[src/rtl/lcd_ctrl_q_pkg.sv]
// Shared states, timing constants (us) and init-byte encoders
// for the HD44780-class character-LCD controller.
package lcd_ctrl_q_pkg;

    typedef enum logic [1:0] {
        POWERUP,
        INIT,
        IDLE,
        XFER
    } lcd_state_e;

    localparam int T_POWERUP = 500;
    localparam int T_PULSE   = 10;
    localparam int T_NIB_GAP = 1;
    localparam int T_SETUP   = 1;
    localparam int T_E_END   = 14;
    localparam int T_CYCLE   = 50;
    localparam int T_LONG    = 2000;
    localparam int T_W_SHORT = 50;
    localparam int T_W_CLEAR = 2000;
    localparam int T_W_ENTRY = 100;

    function automatic int us2cyc(input int us, input int mhz);
        return us * mhz;
    endfunction

    // cfg = {lines, font, disp_on, cursor, blink, inc_dec, shift}
    function automatic logic [7:0] init_byte(
        input logic [2:0] step,
        input logic       bus4,
        input logic [6:0] cfg
    );
        logic [7:0] b;
        case (step)
            3'd0:    b = 8'h20;
            3'd1:    b = {3'b001, ~bus4, cfg[6], cfg[5], 2'b00};
            3'd2:    b = {5'b00001, cfg[4:2]};
            3'd3:    b = 8'h01;
            default: b = {6'b000001, cfg[1:0]};
        endcase
        return b;
    endfunction

    function automatic int init_wait_us(input logic [2:0] step);
        int w;
        case (step)
            3'd3:    w = T_W_CLEAR;
            3'd4:    w = T_W_ENTRY;
            default: w = T_W_SHORT;
        endcase
        return w;
    endfunction

endpackage

[src/rtl/lcd_ctrl_q_fifo.sv]
// Synchronous command FIFO; pointers wrap naturally as DEPTH
// is a power of two.
module lcd_cmd_fifo #(
    parameter int WIDTH = 10,
    parameter int DEPTH = 4
) (
    input  logic                      clk,
    input  logic                      rst_n,
    input  logic                      push_i,
    input  logic [WIDTH-1:0]          data_i,
    input  logic                      pop_i,
    output logic [WIDTH-1:0]          data_o,
    output logic                      full_o,
    output logic                      empty_o,
    output logic [$clog2(DEPTH):0]    count_o
);
    localparam int AW = $clog2(DEPTH);
    localparam logic [AW:0] FULL_CNT = (AW + 1)'(DEPTH);

    if (DEPTH < 2 || (DEPTH & (DEPTH - 1)) != 0) begin : g_chk
        $error("lcd_cmd_fifo: DEPTH must be a power of two >= 2");
    end

    logic [WIDTH-1:0] mem_q [DEPTH];
    logic [AW-1:0]    wr_q;
    logic [AW-1:0]    rd_q;
    logic [AW:0]      cnt_q;
    logic             do_push;
    logic             do_pop;

    assign do_push = push_i && !full_o;
    assign do_pop  = pop_i && !empty_o;

    always_ff @(posedge clk or negedge rst_n) begin
        if (!rst_n) begin
            for (int i = 0; i < DEPTH; i++) mem_q[i] <= '0;
            wr_q  <= '0;
            rd_q  <= '0;
            cnt_q <= '0;
        end else begin
            if (do_push) begin
                mem_q[wr_q] <= data_i;
                wr_q        <= wr_q + 1'b1;
            end
            if (do_pop) rd_q <= rd_q + 1'b1;
            cnt_q <= cnt_q + {{AW{1'b0}}, do_push} - {{AW{1'b0}}, do_pop};
        end
    end

    assign data_o  = mem_q[rd_q];
    assign full_o  = (cnt_q == FULL_CNT);
    assign empty_o = (cnt_q == '0);
    assign count_o = cnt_q;

endmodule

[src/rtl/lcd_ctrl_q.sv]
// Character-LCD controller: power-up wait, cfg-driven init, then
// queued command/data writes in 8-bit or 4-bit bus mode.
module lcd_ctrl_q #(
    parameter int CLK_MHZ    = 15,
    parameter int BUS_4BIT   = 0,
    parameter int FIFO_DEPTH = 4,
    parameter int CBITS      = 16
) (
    input  logic       clk,
    input  logic       rst_n,
    input  logic [6:0] cfg,
    input  logic       cmd_valid,
    output logic       cmd_ready,
    input  logic [9:0] cmd_data,
    output logic       e,
    output logic       rs,
    output logic       rw,
    output logic [7:0] lcd_data,
    output logic       busy,
    output logic       init_done
);
    import lcd_ctrl_q_pkg::*;

    typedef logic [CBITS-1:0] cnt_t;

    localparam int   CW        = $clog2(FIFO_DEPTH);
    localparam logic BUS4      = (BUS_4BIT != 0);
    localparam cnt_t PWR_LAST  = cnt_t'(us2cyc(T_POWERUP, CLK_MHZ) - 1);
    localparam cnt_t PULSE_C   = cnt_t'(us2cyc(T_PULSE, CLK_MHZ));
    localparam cnt_t GAP_LAST  = cnt_t'(us2cyc(T_PULSE + T_NIB_GAP, CLK_MHZ) - 1);
    localparam cnt_t SETUP_C   = cnt_t'(us2cyc(T_SETUP, CLK_MHZ));
    localparam cnt_t EEND_C    = cnt_t'(us2cyc(T_E_END, CLK_MHZ));
    localparam cnt_t CYC_LAST  = cnt_t'(us2cyc(T_CYCLE, CLK_MHZ) - 1);
    localparam cnt_t LONG_LAST = cnt_t'(us2cyc(T_LONG, CLK_MHZ) - 1);
    localparam logic [2:0] FIRST_STEP = BUS4 ? 3'd0 : 3'd1;
    localparam logic [CW:0] FULL_CNT  = (CW + 1)'(FIFO_DEPTH);

    if (CBITS < 32 &&
        us2cyc(T_PULSE + T_W_CLEAR, CLK_MHZ) >= (1 << CBITS)) begin : g_chk
        $error("lcd_ctrl_q: CBITS too narrow for CLK_MHZ");
    end

    lcd_state_e  state_q, state_d;
    cnt_t        cnt_q, cnt_d;
    logic [2:0]  step_q, step_d;
    logic        nib_q, nib_d;
    logic [6:0]  cfg_q, cfg_d;
    logic [9:0]  cmd_q, cmd_d;
    logic        e_q, e_d, rs_q, rs_d, rw_q, rw_d;
    logic [7:0]  dat_q, dat_d;
    logic        busy_q, busy_d, done_q, done_d, rdy_q, rdy_d;

    logic        push, pop, full, empty;
    logic [9:0]  head;
    logic [CW:0] count, count_nx;
    logic [7:0]  ibyte;
    logic        split, last, long_w;

    assign push     = cmd_valid && rdy_q && !full;
    assign count_nx = count + {{CW{1'b0}}, push} - {{CW{1'b0}}, pop};
    assign rdy_d    = (count_nx != FULL_CNT);
    assign busy_d   = (state_q != IDLE) || !empty;
    assign done_d   = done_q || (state_q == IDLE);

    lcd_cmd_fifo #(
        .WIDTH (10),
        .DEPTH (FIFO_DEPTH)
    ) u_fifo (
        .clk     (clk),
        .rst_n   (rst_n),
        .push_i  (push),
        .data_i  (cmd_data),
        .pop_i   (pop),
        .data_o  (head),
        .full_o  (full),
        .empty_o (empty),
        .count_o (count)
    );

    always_comb begin
        state_d = state_q;
        cnt_d   = cnt_q + 1'b1;
        step_d  = step_q;
        nib_d   = nib_q;
        cfg_d   = cfg_q;
        cmd_d   = cmd_q;
        pop     = 1'b0;
        e_d     = 1'b0;
        rs_d    = 1'b0;
        rw_d    = 1'b0;
        dat_d   = 8'h00;
        ibyte   = init_byte(step_q, BUS4, cfg_q);
        split   = BUS4 && (step_q != 3'd0);
        last    = !BUS4 || nib_q;
        long_w  = last && !cmd_q[9] &&
                  (cmd_q[7:0] inside {8'h01, 8'h02, 8'h03});
        unique case (state_q)
            POWERUP: begin
                if (cnt_q == PWR_LAST) begin
                    state_d = INIT;
                    cnt_d   = '0;
                    cfg_d   = cfg;
                    step_d  = FIRST_STEP;
                    nib_d   = 1'b0;
                end
            end
            INIT: begin
                if (cnt_q < PULSE_C) begin
                    e_d   = 1'b1;
                    dat_d = !split ? ibyte :
                            nib_q  ? {ibyte[3:0], 4'h0} :
                                     {ibyte[7:4], 4'h0};
                end
                // high nibble of a split byte only needs a short gap
                if (split && !nib_q) begin
                    if (cnt_q == GAP_LAST) begin
                        cnt_d = '0;
                        nib_d = 1'b1;
                    end
                end else if (cnt_q == cnt_t'(us2cyc(T_PULSE +
                             init_wait_us(step_q), CLK_MHZ) - 1)) begin
                    cnt_d = '0;
                    nib_d = 1'b0;
                    if (step_q == 3'd4) state_d = IDLE;
                    else                step_d  = step_q + 3'd1;
                end
            end
            IDLE: begin
                cnt_d = '0;
                if (!empty) begin
                    pop     = 1'b1;
                    cmd_d   = head;
                    nib_d   = 1'b0;
                    state_d = XFER;
                end
            end
            XFER: begin
                rs_d  = cmd_q[9];
                rw_d  = cmd_q[8];
                dat_d = !BUS4 ? cmd_q[7:0] :
                        nib_q ? {cmd_q[3:0], 4'h0} :
                                {cmd_q[7:4], 4'h0};
                e_d   = (cnt_q >= SETUP_C) && (cnt_q < EEND_C);
                if (cnt_q == (long_w ? LONG_LAST : CYC_LAST)) begin
                    cnt_d = '0;
                    if (last) state_d = IDLE;
                    else      nib_d   = 1'b1;
                end
            end
        endcase
    end

    always_ff @(posedge clk or negedge rst_n) begin
        if (!rst_n) begin
            state_q <= POWERUP;
            cnt_q   <= '0;
            step_q  <= '0;
            nib_q   <= 1'b0;
            cfg_q   <= '0;
            cmd_q   <= '0;
            e_q     <= 1'b0;
            rs_q    <= 1'b0;
            rw_q    <= 1'b0;
            dat_q   <= 8'h00;
            busy_q  <= 1'b1;
            done_q  <= 1'b0;
            rdy_q   <= 1'b0;
        end else begin
            state_q <= state_d;
            cnt_q   <= cnt_d;
            step_q  <= step_d;
            nib_q   <= nib_d;
            cfg_q   <= cfg_d;
            cmd_q   <= cmd_d;
            e_q     <= e_d;
            rs_q    <= rs_d;
            rw_q    <= rw_d;
            dat_q   <= dat_d;
            busy_q  <= busy_d;
            done_q  <= done_d;
            rdy_q   <= rdy_d;
        end
    end

    assign cmd_ready = rdy_q;
    assign e         = e_q;
    assign rs        = rs_q;
    assign rw        = rw_q;
    assign lcd_data  = dat_q;
    assign busy      = busy_q;
    assign init_done = done_q;

endmodule
[config.mk]
export PLATFORM = asap7
export DESIGN_NAME = lcd_ctrl_q
export DESIGN_NICKNAME = d
export VERILOG_FILES = /design/src/rtl/lcd_ctrl_q_pkg.sv /design/src/rtl/lcd_ctrl_q_fifo.sv /design/src/rtl/lcd_ctrl_q.sv
export SDC_FILE = /design/constraint.sdc
export NUM_CORES = 1
export LEC_CHECK = 0
export ABC_AREA = 1
export BUFFER_PORTS_ARGS = -buffer_cell BUFx4_ASAP7_75t_R
export CAP_MARGIN = 20
export CORE_ASPECT_RATIO = 1.2
export CORE_MARGIN = 1
export CORE_UTILIZATION = 56
export CORNER = TC
export DETAILED_ROUTE_END_ITERATION = 16
export PLACE_DENSITY = 0.76
export SLEW_MARGIN = 20
export SYNTH_ARGS = -nofsm -noshare
export SYNTH_HDL_FRONTEND = slang
export SYNTH_HIERARCHICAL = 1
export SYNTH_MINIMUM_KEEP_SIZE = 0
export SYNTH_SLANG_ARGS = --single-unit
[constraint.sdc]
# times in ps, capacitances in fF
create_clock -name clk -period 375 [get_ports clk]
set_input_delay 37.5 -clock clk [delete_from_list [all_inputs] [get_ports clk]]
set_output_delay 37.5 -clock clk [all_outputs]
set_load 5 [all_outputs]
# Word-level counts from Yosys, hierarchy flattened

Index checks and enable logic that the tools add are counted.

Word-level logic and storage cells: 114
Register bits: 99
Input port bits: 20

Bitwise operators: 3
Equal/unequal tests: 22
Multipliers: 1
Reductions and logical operators: 21
Add/sub/neg operators: 10
Magnitude comparators: 6
Multiplexer cells: 32

Operators by type and width:

| cell                  | number |
|---|---|
| $pmux 16 s4           | 1 |
| $mux 16               | 3 |
| $bwmux 40             | 1 |
| $add 5x32->32 const A | 1 |
| $lt 16x8->1 const B   | 2 |
| $mul 32x5->16 const B | 1 |
| $mux 32               | 1 |
| $mux 10               | 3 |
| $pmux 6 s4            | 1 |
| $pmux 11 s2           | 1 |
| $bmux 10 s2           | 1 |
| $demux 10 s2          | 1 |
| $add 16x1->16 const B | 1 |
| $eq 16x13->1 const B  | 1 |
| $eq 16x15->1          | 1 |
| $eq 16x16->1          | 1 |
| $eq 8x2->1 const B    | 2 |
| $ge 16x4->1 const B   | 1 |
| $pmux 8 s2            | 1 |
| $sub 16x2->16 const B | 1 |
| $mux 15               | 1 |
| $ne 2x2->1 const B    | 7 |
| $mux 2                | 5 |
| $mux 3                | 3 |
| other kinds (30)      | 53 |

# Logic depth before layout (Yosys ltp)

Gate-level depths: netlist (run 1).

Word-level depth: 9
Mapped depth: 11

# Modules after synthesis

The synthesis (run 1) kept the hierarchy.

By module, submodules not included:

| module       | cells each | area each (µm²) | times used | sequential area each (µm²) |
|---|---|---|---|---|
| lcd_ctrl_q   | 347        | 47.691          | 1          | 19.712 |
| lcd_cmd_fifo | 289        | 40.562          | 1          | 17.817 |

# Least setup slack after synthesis (run 1)

OpenSTA, ideal clock, no wires.

Path kind: register to register
From: register u_fifo.cnt_q[1], in the netlist u_fifo/count_o[1]
To: register u_fifo.cnt_q[2], in the netlist u_fifo/count_o[2]
Stages on the path, launching flop included: 12
Setup time: 18.9 ps
Setup slack: -21.5 ps
Clock period less this slack: 396.5 ps
Arrival: 377.5 ps
Cells stage by stage: DFFASRHQNx1 NAND2x2 NOR2x1 INVx1 AND3x1 BUFx2 OAI21x1 XOR2x2 AND2x2 FAx1 XOR2x2 XOR2x2

Elaborated cells on any way between the ends: 11
Those cells by class: add/sub (2); eq/ne (1); mux (2); reduce/logical (6)

RTL lines:

| item                   | line                  | text |
|---|---|---|
| start, declared        | lcd_ctrl_q_fifo.sv:27 | `logic [AW:0] cnt_q;` |
| start signal, assigned | lcd_ctrl_q_fifo.sv:46 | `cnt_q <= cnt_q + {{AW{1'b0}}, do_push} - {{AW{1'b0}}, do_pop};` |
| $logic_not 3->1        | lcd_ctrl_q_fifo.sv:52 | `assign empty_o = (cnt_q == '0);` |
| via empty              | lcd_ctrl_q.sv:53      | `logic push, pop, full, empty;` |
| $mux 1                 | lcd_ctrl_q.sv:130     | `if (!empty) begin` |
| $mux 1                 | lcd_ctrl_q.sv:97      | `unique case (state_q)` |
| via pop                | lcd_ctrl_q.sv:53      |  |
| $logic_and 1x1->1      | lcd_ctrl_q_fifo.sv:32 | `assign do_pop = pop_i && !empty_o;` |
| $sub 3x1->3            | lcd_ctrl_q_fifo.sv:46 |  |

The timed path passes the listed nets, and every way through them passes these cells.
A chain may end at the register's enable or synchronous reset.

# Final worst setup path (run 1)

From: register u_fifo.cnt_q[2], in the netlist u_fifo/count_o[2]
To: register u_fifo.cnt_q[2], in the netlist u_fifo/count_o[2]

Elaborated cells on any way between the ends: 11
Those cells by class: add/sub (2); eq/ne (1); mux (2); reduce/logical (6)

RTL lines:

| item                  | line |
|---|---|
| $logic_not 3->1 (*)   | lcd_ctrl_q_fifo.sv:52 |
| via empty             | lcd_ctrl_q.sv:53 |
| $mux 1                | lcd_ctrl_q.sv:130 |
| $mux 1                | lcd_ctrl_q.sv:97 |
| $logic_and 1x1->1 (*) | lcd_ctrl_q_fifo.sv:32 |
| $sub 3x1->3 (*)       | lcd_ctrl_q_fifo.sv:46 |

Mark *: on every way through the listed nets, which the timed path passes. The rest lies on a longest branch.

==> impl_results.md, run 1 <==
- Outcome: completed
- Power Total: 945 µW
- Synth unique cells: 37
- Final HPWL DP: 1180 µm
- Worst setup SP type: flip-flop
- Leading area contributor after synthesis: DFFASRHQNx1
- YS warnings: 33
- DR WL/cell: 1.74 µm
- P_leak: 0.0733 µW
- Num Clock Sinks: 99
- Worst Max-Slew Pin Slew: 166 ps
- Clk Tree Root Cell: BUFx4
- Min Tclk post-route: 358 ps
- First-pass DRT Iterations: 2
- # fillers: 814
- Crit path cell chain: INVx1 -> NOR2x1 -> INVx1 -> AND3x4 -> OAI21x1 -> XOR2x2 -> AND2x2 -> FAx1 -> XOR2x2 -> XOR2x2
- Total negative slack: 0 ps
- PnR worst setup slack: 16.8 ps
- Placer Congestion: 0.533
- Starting DRT DRC Count: 118
- Worst rel slew slack: 48.0%
- CTS tree: done
- Clock Pin Slew Worst Setup and Hold Paths: 31 ps
- RSZ-0062 raised after global routing: false
- CP Max Fanout: 4
- Setup slack after placement: 18.3 ps
- Via count: 5,558
- H-tree Lvls: 3
- Rows: 50
- Synth async-reset ratio: 100%
- Routed WL: 1550 µm
- WP data arrival: 413 ps
- DR vias/cell: 6.25
- Hold WC Path Type: in2async
- Area growth from synthesis to layout: 14.3%
- DRC violation count after routing: 0
- Dpl cell area: 97.7 µm²
- CTS buffer count: 9
- Final setup fails: 0
- Max Buffers Root-to-Sink: 2
- Antenna-violating nets left: 0
- Sequential element share of the synthesized area: 42.5%
- Period utilisation layout: 95.5%
- Vias in the first global route: 5,512
- Core Box Area: 154 µm²
- Worst Path Class, Setup: reg2reg
- Chip height: 15.8 µm
- Final hold vios: 0
- Crit path top cell by count: XOR2x2
- Wl on M2: 519 µm
- Peak VDD IR: 3.23 mV
- Port Buf Inserts: 33
- Length in cells of the worst reg-to-reg path: 10
- Critical Path RT: 430 ps
- R2R Setup Slk: 17 ps
- Slowest cell on crit path: DFFASRHQNx1
- Power density over the cells: 9370 mW/mm²
- Syn Inst Count: 636
- WP buf/inv: 2
- Largest cells by area after synthesis: DFFASRHQNx1 (43%), OAI21x1 (8.5%), NAND2x1 (7.2%)
- Max cap viols: 0
- Ant. Diodes: 0
- GRT overflow: 0
- Setup crit end kind: flip-flop
- Initial Util: 57.4%
- I/O pin cnt: 34
- Skew-Pair Late Insertion Delay: 68 ps
- Gr usage total: 9.65%
- Max Clock Skew: 5.66 ps
- First-pass GRT wire length: 2630 µm
- R2R Path Start: u_fifo/count_o[2]
- Reg2Reg Capture Point: u_fifo/count_o[2]
- Max incr delay on CP: 81 ps
- FF+latch count, synth: 99
- Slew Viols, Final: 0
- Final net count: 805
- Area fraction of the dominant cell type after synthesis: 42.5%
- Proportion of layout cells with a drive suffix above 1: 19.6%
- Ys flop type: DFFASRHQNx1
- Maximum clock frequency: 2.79 GHz
- M3 WL: 921 µm
- Die area: 212 µm²
- Synth Cell Area: 88.3 µm²
- DR WL M4: 80 µm
- Mean Syn Cell Area: 0.139 µm²
- Pin count of the biggest net entering global routing: 63
- Final instance area: 101 µm²
- Chip width: 13.5 µm
- Top delay family on crit path: XOR/XNOR gates
==> sequential cells by signal, summed over array words and instances (netlist names) <==
register / count
u_fifo/rd_q: 2
state_q: 2
init_done: 1
rs: 1
cmd_q: 10
u_fifo/count_o: 3
rw: 1
u_fifo/mem_q: 40
cnt_q: 16
e: 1
step_q: 3
cfg_q: 7
busy: 1
u_fifo/wr_q: 2
lcd_data: 8
cmd_ready: 1
==> worst max path at each step <==
stage | to | depth (start not counted) | slack, ps | start
2_1_floorplan | u_fifo/count_o[2] | 11 | 0.7 | u_fifo/count_o[1]
3_3_place_gp | u_fifo/count_o[2] | 10 | 27 | u_fifo/count_o[2]
3_5_place_dp | u_fifo/count_o[2] | 10 | 18 | u_fifo/count_o[2]
4_1_cts | u_fifo/count_o[2] | 10 | 15 | u_fifo/count_o[2]
5_1_grt | u_fifo/mem_q[21] | 11 | 1 | u_fifo/count_o[1]
6_report | u_fifo/count_o[2] | 10 | 17 | u_fifo/count_o[2]
==> cells by family after synthesis <==
kind of cell / after synthesis / share of synthesized area, %
xor gates and xnor gates: 10 / 1.82
buffers and inverters: 142 / 9.19
other: 2 / 0.0991
adders and majority gates: 1 / 0.231
DFF: 99 / 42.5
and+or+nand+nor: 222 / 27.4
AOI/OAI and AO/OA: 160 / 18.7
==> cells in the mapped netlist, types with 2 or more instances <==
cell type,n
INVx1,107
DFFASRHQNx1,99
NAND2x1,73
AO21x1,72
OAI21x1,64
NOR2x1,49
NAND3x1,28
BUFx2,18
AND2x2,13
OR3x1,13
AND3x1,10
OA21x2,10
AND3x4,9
XOR2x2,9
AOI21x1,8
NOR2x2,8
BUFx3,7
NAND2x2,6
BUFx12f,3
BUFx6f,3
INVx2,3
OR4x1,3
AO221x1,2
AO32x1,2
NAND3x2,2
NOR3x1,2
OR2x2,2
TIEHIx1,2
==> what timing repair did <==
action | CTS | global route
hold buffers | 15 | 3
endpoints found under the hold margin | 42 | 9
resized for setup | 0 | 0
setup buffers | 0 | 0
==> cell type report <==
type | count | area [µm²] | area share (%)
timing repair buffer | 71 | 6.60 | 6.55
sequential | 99 | 37.5 | 37.2
clock inverter | 7 | 0.933 | 0.925
clock buffer | 9 | 0.919 | 0.911
tie | 99 | 4.33 | 4.29
tap | 100 | 2.92 | 2.89
inverter | 111 | 4.97 | 4.93
multi-input combinational | 393 | 42.6 | 42.3
==> stage by stage <==
step	std cells	hold WS, ps	util, %
3_3_place_gp	855	59.4	63.5
6_report	889	5.14	65.6
2_1_floorplan	733	10.8	-
5_1_grt	889	5.21	65.6
3_5_place_dp	855	60.0	63.5
4_1_cts	886	0.0991	65.4
==> placed cells by master, fill, tap and decap left out, drive strengths merged, types with 2 or more instances in the layout <==
master	netlist	layout
OR2	2	2
NOR3	3	3
OAI21	64	64
OA21	10	10
BUF	31	80
AO21	72	72
NAND2	79	79
AND2	13	13
XOR2	9	9
DFFASRHQN	99	99
AOI21	8	8
AO221	2	2
AO32	2	2
OR4	3	3
OR3	13	13
NOR2	57	57
TIEHI	2	99
AND3	20	20
INV	111	117
NAND3	30	30
==> layer usage <==
layer | vias up | track usage [%] | part of all wire (%)
M5 | 0 | 2.40 | 1.8
M1 | 2206 | - | -
M6 | 0 | 0 | 0
M3 | 193 | 23.0 | 59
M2 | 3133 | 19.2 | 34
M7 | - | 0 | 0
M4 | 26 | 1.76 | 5.2
==> power by group <==
group / internal [µW] / switching [µW]
registers: 331 / 48.8
logic: 151 / 240
clock network: 55.7 / 118
total: 538 / 407
No activity file was read; power rests on OpenSTA's default activity.
==> run 2, diff against run 1 <==
--- a/config.mk
+++ b/config.mk
@@ -8,7 +8,7 @@
 export ABC_AREA = 1
 export BUFFER_PORTS_ARGS = -buffer_cell BUFx4_ASAP7_75t_R
 export CAP_MARGIN = 20
-export CORE_ASPECT_RATIO = 1.2
+export CORE_ASPECT_RATIO = 1.4
 export CORE_MARGIN = 1
 export CORE_UTILIZATION = 56
 export CORNER = TC
==> impl_results.md, run 2 (synthesized netlist as in run 1, its figures left out) <==
- Area growth from synthesis to layout: 14.4% (about the same)
- Placed cells: 862 (+0.82%)
- Clk Tree Root Cell: BUFx4
- First-pass DRT Iterations: 3 (+1)
- Clk pwr share: 17.5% (-0.9 points)
- Core Box Area: 154 µm² (-0.19%)
- Dpl cell area: 97.8 µm² (+0.15%)
- Die area: 212 µm² (+0.24%)
- Vias in the first global route: 5,511 (-0.018%)
- Hold WC Path Type: in2async
- Port Buf Inserts: 33 (unchanged)
- DR vias/cell: 6.20 (-0.77%)
- Largest register by flop count: u_fifo/mem_q
- Max Clock Skew: 5.24 ps (-0.417 ps)
- Slew Viols, Final: 0 (unchanged)
- Placer Congestion: 0.533 (about the same)
- Gr usage total: 9.36% (-0.29 points)
- Final HPWL DP: 1200 µm (+1.8%)
- CTS buffer count: 9 (unchanged)
- Worst Path Class, Setup: reg2reg
- Multi-input combinational cell area: 42.6 µm² (unchanged)
- Num Clock Sinks: 99 (unchanged)
- Max cap viols: 0 (unchanged)
- Setup crit end kind: flip-flop
- CP endpoint: u_fifo/mem_q[21]
- WP buf/inv: 4 (+2)
- Period utilisation layout: 96.8% (+1.3 points)
- Worst rel slew slack: 48.7% (+0.76 points)
- R2R Path Start: u_fifo/count_o[1]
- Setup slack after placement: 18.7 ps (+0.448 ps)
- Worst setup SP type: flip-flop
- Power Internal: 538 µW (about the same)
- Antenna-violating nets left: 0 (unchanged)
- FF/Latch Area: 37.5 µm² (unchanged)
- CTS tree: done
- Clock Pin Slew Worst Setup and Hold Paths: 30 ps (-2 ps)
- H-tree Lvls: 3 (unchanged)
- Ant. Diodes: 0 (unchanged)
- Fin cells: 897 (+0.90%)
- Reg2Reg Capture Point: u_fifo/mem_q[21]
- Most frequent cells in the layout: INVx1 (106), DFFASRHQNx1 (99), TIEHIx1 (99), NAND2x1 (73), AO21x1 (72)
- P_leak: 0.0729 µW (-0.53%)
- I/O pin cnt: 34 (unchanged)
- Initial Util: 57.5% (+0.11 points)
- WP data arrival: 425 ps (+12 ps)
- Starting DRT DRC Count: 118 (unchanged)
- R2R Setup Slk: 12 ps (-5 ps)
- DR WL/cell: 1.74 µm (-0.25%)
- First-pass GRT wire length: 2570 µm (-2.0%)
- Skew-Pair Late Insertion Delay: 68 ps (about the same)
- Sw power: 396 µW (-2.8%)
- Final hold vios: 0 (unchanged)
- Min Tclk post-route: 363 ps (+4.86 ps)
- Commonest non-fill, non-tap cell in the layout: INVx1
- Maximum clock frequency: 2.75 GHz (-1.3%)
- Slowest cell on crit path: DFFASRHQNx1
- Sw frac: 42.4% (-0.70 points)
- Max Buffers Root-to-Sink: 2 (unchanged)
- Chip height: 16.9 µm (+7.0%)
- Worst Max-Slew Pin Slew: 164 ps (-2.43 ps)
- Max incr delay on CP: 75 ps (-5 ps)
- Combinational Power Share: 42.1% (+0.6 points)
- Routed WL: 1560 µm (+0.65%)
- Rows: 54 (+8.0%)
- Proportion of layout cells with a drive suffix above 1: 19.6% (unchanged)
- Final net count: 805 (unchanged)
- Length in cells of the worst reg-to-reg path: 11 (+1)
- Power density over the cells: 9250 mW/mm² (-1.2%)
- DRC violation count after routing: 0 (unchanged)
- Via count: 5,565 (+0.13%)
- Biggest regs: u_fifo/mem_q x40, cnt_q x16, cmd_q x10
- CP Depth: 11 (+1)
- CP Max Fanout: 20 (+16)
- Chip width: 12.6 µm (-6.3%)
- Pin count of the biggest net entering global routing: 57 (-9.5%)
- Resized Gates After CTS: 0 (unchanged)
- Peak VDD IR: 3.68 mV (+14%)
- Outcome: completed
- RSZ-0062 raised after global routing: false
- Final instance area: 101 µm² (about the same)
- PnR worst setup slack: 11.9 ps (-4.86 ps)
- CP Launch Point: u_fifo/count_o[1]
- Top delay family on crit path: simple AND/OR/NAND/NOR gates
- Reg power frac: 40.4% (+0.2 points)
- Max reg flops: 40 (unchanged)
- Final setup fails: 0 (unchanged)
- Critical Path RT: 437 ps (+7 ps)
- GRT overflow: 0 (unchanged)
- Total negative slack: 0 ps (unchanged)
- # fillers: 810 (-0.49%)
- Crit path cell chain: NAND2x2 -> NOR2x1 -> OR3x1 -> INVx2 -> OAI21x1 -> BUFx6f -> INVx2 -> BUFx3 -> NAND2x2 -> OAI21x1 -> NAND2x1
[run 2: power by group through the flow]
stage               logic [µW]  clock network (µW)  registers [µW]
finish                     393                 163             378
global route               412                 175             383
CTS                        393                 166             378
detailed placement         390                   0             386
global placement           384                   0             384
floorplan                  353                   0             377
[run 2: final cells by class]
class	instances	share of cell area (%)
sequential	99	37.2
clock inverter	5	0.650
tap	108	3.12
tie	99	4.29
multi-input combinational	393	42.3
timing repair buffer	71	6.53
inverter	111	4.93
clock buffer	11	1.05
[run 2: worst min-delay path, cell delays in order]
cell	delay, ps
BUFx2	13
BUFx2	15
BUFx4	54
[run 2: routing by layer]
layer	share of wire (%)	wire length [µm]	vias up	track usage, %
M5	2.3	36	0	2.85
M7	0	0	-	0
M3	61	950	214	23.4
M2	32	497	3112	17.1
M1	-	-	2206	-
M4	4.7	74	33	1.50
M6	0	0	0	0
[run 2: worst min path at each step]
stage | endpoint | slack, ps | cells past startpoint | start
6_report | cnt_q[10] | 12 | 3 | rst_n
5_1_grt | cfg_q[0] | 7 | 3 | cfg[0]
4_1_cts | u_fifo/mem_q[30] | 0.5 | 3 | cmd_data[0]
3_5_place_dp | lcd_data[3] | 59 | 1 | cfg_q[6]
3_3_place_gp | lcd_data[3] | 59 | 1 | cfg_q[6]
2_1_floorplan | busy | 11 | 0 | rst_n
[run 2: what timing repair did]
item	CTS	global route
setup buffers	0	0
endpoints found under the setup margin	0	7
hold endpoints to repair	72	13
hold buffers	14	5
[run 2: metrics by stage]
step | hold slack, ps | util [%] | power [µW]
detailed placement | 58.8 | 63.7 | 776
global route | 7.05 | 65.7 | 970
finish | 11.9 | 65.7 | 934
global placement | 58.9 | 63.7 | 768
floorplan | 10.8 | - | 729
CTS | 0.491 | 65.5 | 937
==> run 3, diff against run 2 <==
--- a/config.mk
+++ b/config.mk
@@ -12,6 +12,7 @@
 export CORE_MARGIN = 1
 export CORE_UTILIZATION = 56
 export CORNER = TC
+export CTS_CLUSTER_DIAMETER = 25
 export DETAILED_ROUTE_END_ITERATION = 16
 export PLACE_DENSITY = 0.76
 export SLEW_MARGIN = 20
==> constraint.sdc (replaced) <==
# times in ps, capacitances in fF
create_clock -name clk -period 375 [get_ports clk]
set_input_delay 18.75 -clock clk [delete_from_list [all_inputs] [get_ports clk]]
set_output_delay 18.75 -clock clk [all_outputs]
set_load 5 [all_outputs]
==> impl_results.md, run 3 (synthesized netlist as in run 1, its figures left out) <==
- Worst Max-Slew Pin Slew: 155 ps (-9.21 ps)
- Min Tclk post-route: 361 ps (-2.17 ps)
- Setup crit end kind: flip-flop
- Final setup fails: 0 (unchanged)
- Via count: 5,737 (+3.1%)
- Pin count of the biggest net entering global routing: 51 (-11%)
- Maximum clock frequency: 2.77 GHz (+0.60%)
- # fillers: 785 (-3.1%)
- Total negative slack: 0 ps (unchanged)
- Max cap viols: 0 (unchanged)
- Skew-Pair Late Insertion Delay: 69 ps (about the same)
- Area growth from synthesis to layout: 16.6%
- Vias in the first global route: 5,589 (+1.4%)
- Critical Path RT: 424 ps (-13 ps)
- Length in cells of the worst reg-to-reg path: 11 (unchanged)
- H-tree Lvls: 3 (unchanged)
- Largest register by flop count: u_fifo/mem_q
- CTS tree: done
- RSZ-0062 raised after global routing: false
- Multi-input combinational cell area: 42.6 µm² (unchanged)
- Worst Path Class, Setup: reg2reg
- CP Launch Point: u_fifo/count_o[0]
- Worst setup SP type: flip-flop
- Proportion of layout cells with a drive suffix above 1: 21.9% (+2.3 points)
- Routed WL: 1590 µm (+1.9%)
- CP Max Fanout: 20 (unchanged)
- Ant. Diodes: 0 (unchanged)
- Num Clock Sinks: 99 (unchanged)
- Initial Util: 57.5% (unchanged)
- GRT overflow: 0 (unchanged)
- Chip height: 16.9 µm (unchanged)
- Core Box Area: 154 µm² (unchanged)
- Most frequent cells in the layout: INVx1 (106), DFFASRHQNx1 (99), TIEHIx1 (99), NAND2x1 (73), AO21x1 (72)
- Hold WC Path Type: in2async
- Util after Layout: 67.0% (+1.3 points)
- Port Buf Inserts: 33 (unchanged)
- Worst rel slew slack: 51.6% (+2.9 points)
- Antenna-violating nets left: 0 (unchanged)
- DR WL/cell: 1.73 µm (-0.62%)
- Final HPWL DP: 1200 µm (about the same)
- Placer Congestion: 0.527 (-1.0%)
- P_leak: 0.0747 µW (+2.4%)
- Final hold vios: 1 (+1)
- Chip width: 12.6 µm (unchanged)
- Failing checks: negative hold slack
- Biggest regs: u_fifo/mem_q x40, cnt_q x16, cmd_q x10
- WP data arrival: 410 ps (-15 ps)
- DR vias/cell: 6.24 (+0.51%)
- Power density over the cells: 9230 mW/mm² (-0.21%)
- Period utilisation layout: 96.2% (-0.58 points)
- Commonest non-fill, non-tap cell in the layout: INVx1
- FF/Latch Area: 37.5 µm² (unchanged)
- Reg2Reg Capture Point: u_fifo/mem_q[7]
- Slew Viols, Final: 0 (unchanged)
- Setup bufs post-CTS: 0 (unchanged)
- Die area: 212 µm² (unchanged)
- First-pass DRT Iterations: 4 (+1)
- Rows: 54 (unchanged)
- Max Buffers Root-to-Sink: 2 (unchanged)
- Clk Tree Root Cell: BUFx4
- Max Clock Skew: 5.62 ps (+0.380 ps)
- Peak VDD IR: 4.31 mV (+17%)
- Outcome: finished, violations left
- Max reg flops: 40 (unchanged)
- Gr usage total: 9.41% (+0.050 points)
- DRC violation count after routing: 0 (unchanged)
- CTS buffer count: 9 (unchanged)
- R2R Setup Slk: 14 ps (+2 ps)
- Hold WS: -1.25 ps (-13.1 ps)
- R2R Path Start: u_fifo/count_o[0]
- I/O pin cnt: 34 (unchanged)
- Final net count: 828 (+2.9%)
- Starting DRT DRC Count: 95 (-19%)
- First-pass GRT wire length: 2620 µm (+1.8%)
- Clock Pin Slew Worst Setup and Hold Paths: 32 ps (+3 ps)
[run 3: cell types whose count changed in the layout (fill, tap and decap cells not counted)]
cell and change:
INVx4 -2, CKINVDCx5p33 +1, INVx8 +1, BUFx2 +21, INVx3 +1, INVx5 +1
[run 3: final cells by class]
type	instances	area share (%)
tie cells	99	4.21
clock buffers	9	0.892
clock inverters	7	1.09
multi-input cells	393	41.4
flip-flops and latches	99	36.5
well taps	108	3.06
inverters	111	4.83
repair buffers	94	8.03
[run 3: timing repair]
item	4_1_cts	5_1_grt
hold buffers	34	8
hold endpoints to repair	115	17
resized for setup	0	0
setup endpoints to repair	0	2
[run 3: worst max-delay path: stages, from the launching register on]
cell and delay, ps:
DFFASRHQNx1 74, NAND2x2 20, NOR2x1 13, OR3x1 25
INVx2 13, OAI21x1 13, BUFx6f 32, INVx2 11
BUFx3 30, NAND2x2 59, OAI21x1 22, NAND2x1 15
[run 3: power breakdown]
part | switching, µW | internal, µW
logic | 244 | 155
registers | 47.4 | 331
clock network | 118 | 55.4
[run 3: worst max path at each step]
stage | endpoint | cells past startpoint | slack (ps)
after floorplan | u_fifo/count_o[2] | 11 | 0.7
after global placement | u_fifo/count_o[2] | 10 | 27
after detailed placement | u_fifo/count_o[2] | 10 | 21
after CTS | u_fifo/mem_q[7] | 11 | 16
after global routing | u_fifo/mem_q[7] | 11 | 0.2
final | u_fifo/mem_q[7] | 11 | 14
[run 3: per-stage QoR]
step | setup slack (ps) | cell area, µm² | power (µW) | instances | hold slack, ps
2_1_floorplan | 0.732 | 92.8 | 729 | 733 | -7.92
3_3_place_gp | 26.9 | 97.8 | 768 | 862 | 53.5
3_5_place_dp | 20.7 | 97.8 | 777 | 862 | 53.6
4_1_cts | 15.5 | 102 | 950 | 912 | 0.175
5_1_grt | 0.229 | 103 | 985 | 920 | 0.0370
6_report | 14.1 | 103 | 950 | 920 | -1.25
[run 3: metal layers]
layer | part of all wire, % | vias to the layer above | global-route usage, % | routed length (µm)
M7 | 0 | - | 0 | 0
M6 | 0 | 0 | 0 | 0
M5 | 1.5 | 0 | 1.86 | 24
M4 | 5.5 | 23 | 1.61 | 87
M1 | - | 2252 | - | -
M3 | 61 | 234 | 23.6 | 975
M2 | 32 | 3228 | 17.8 | 502
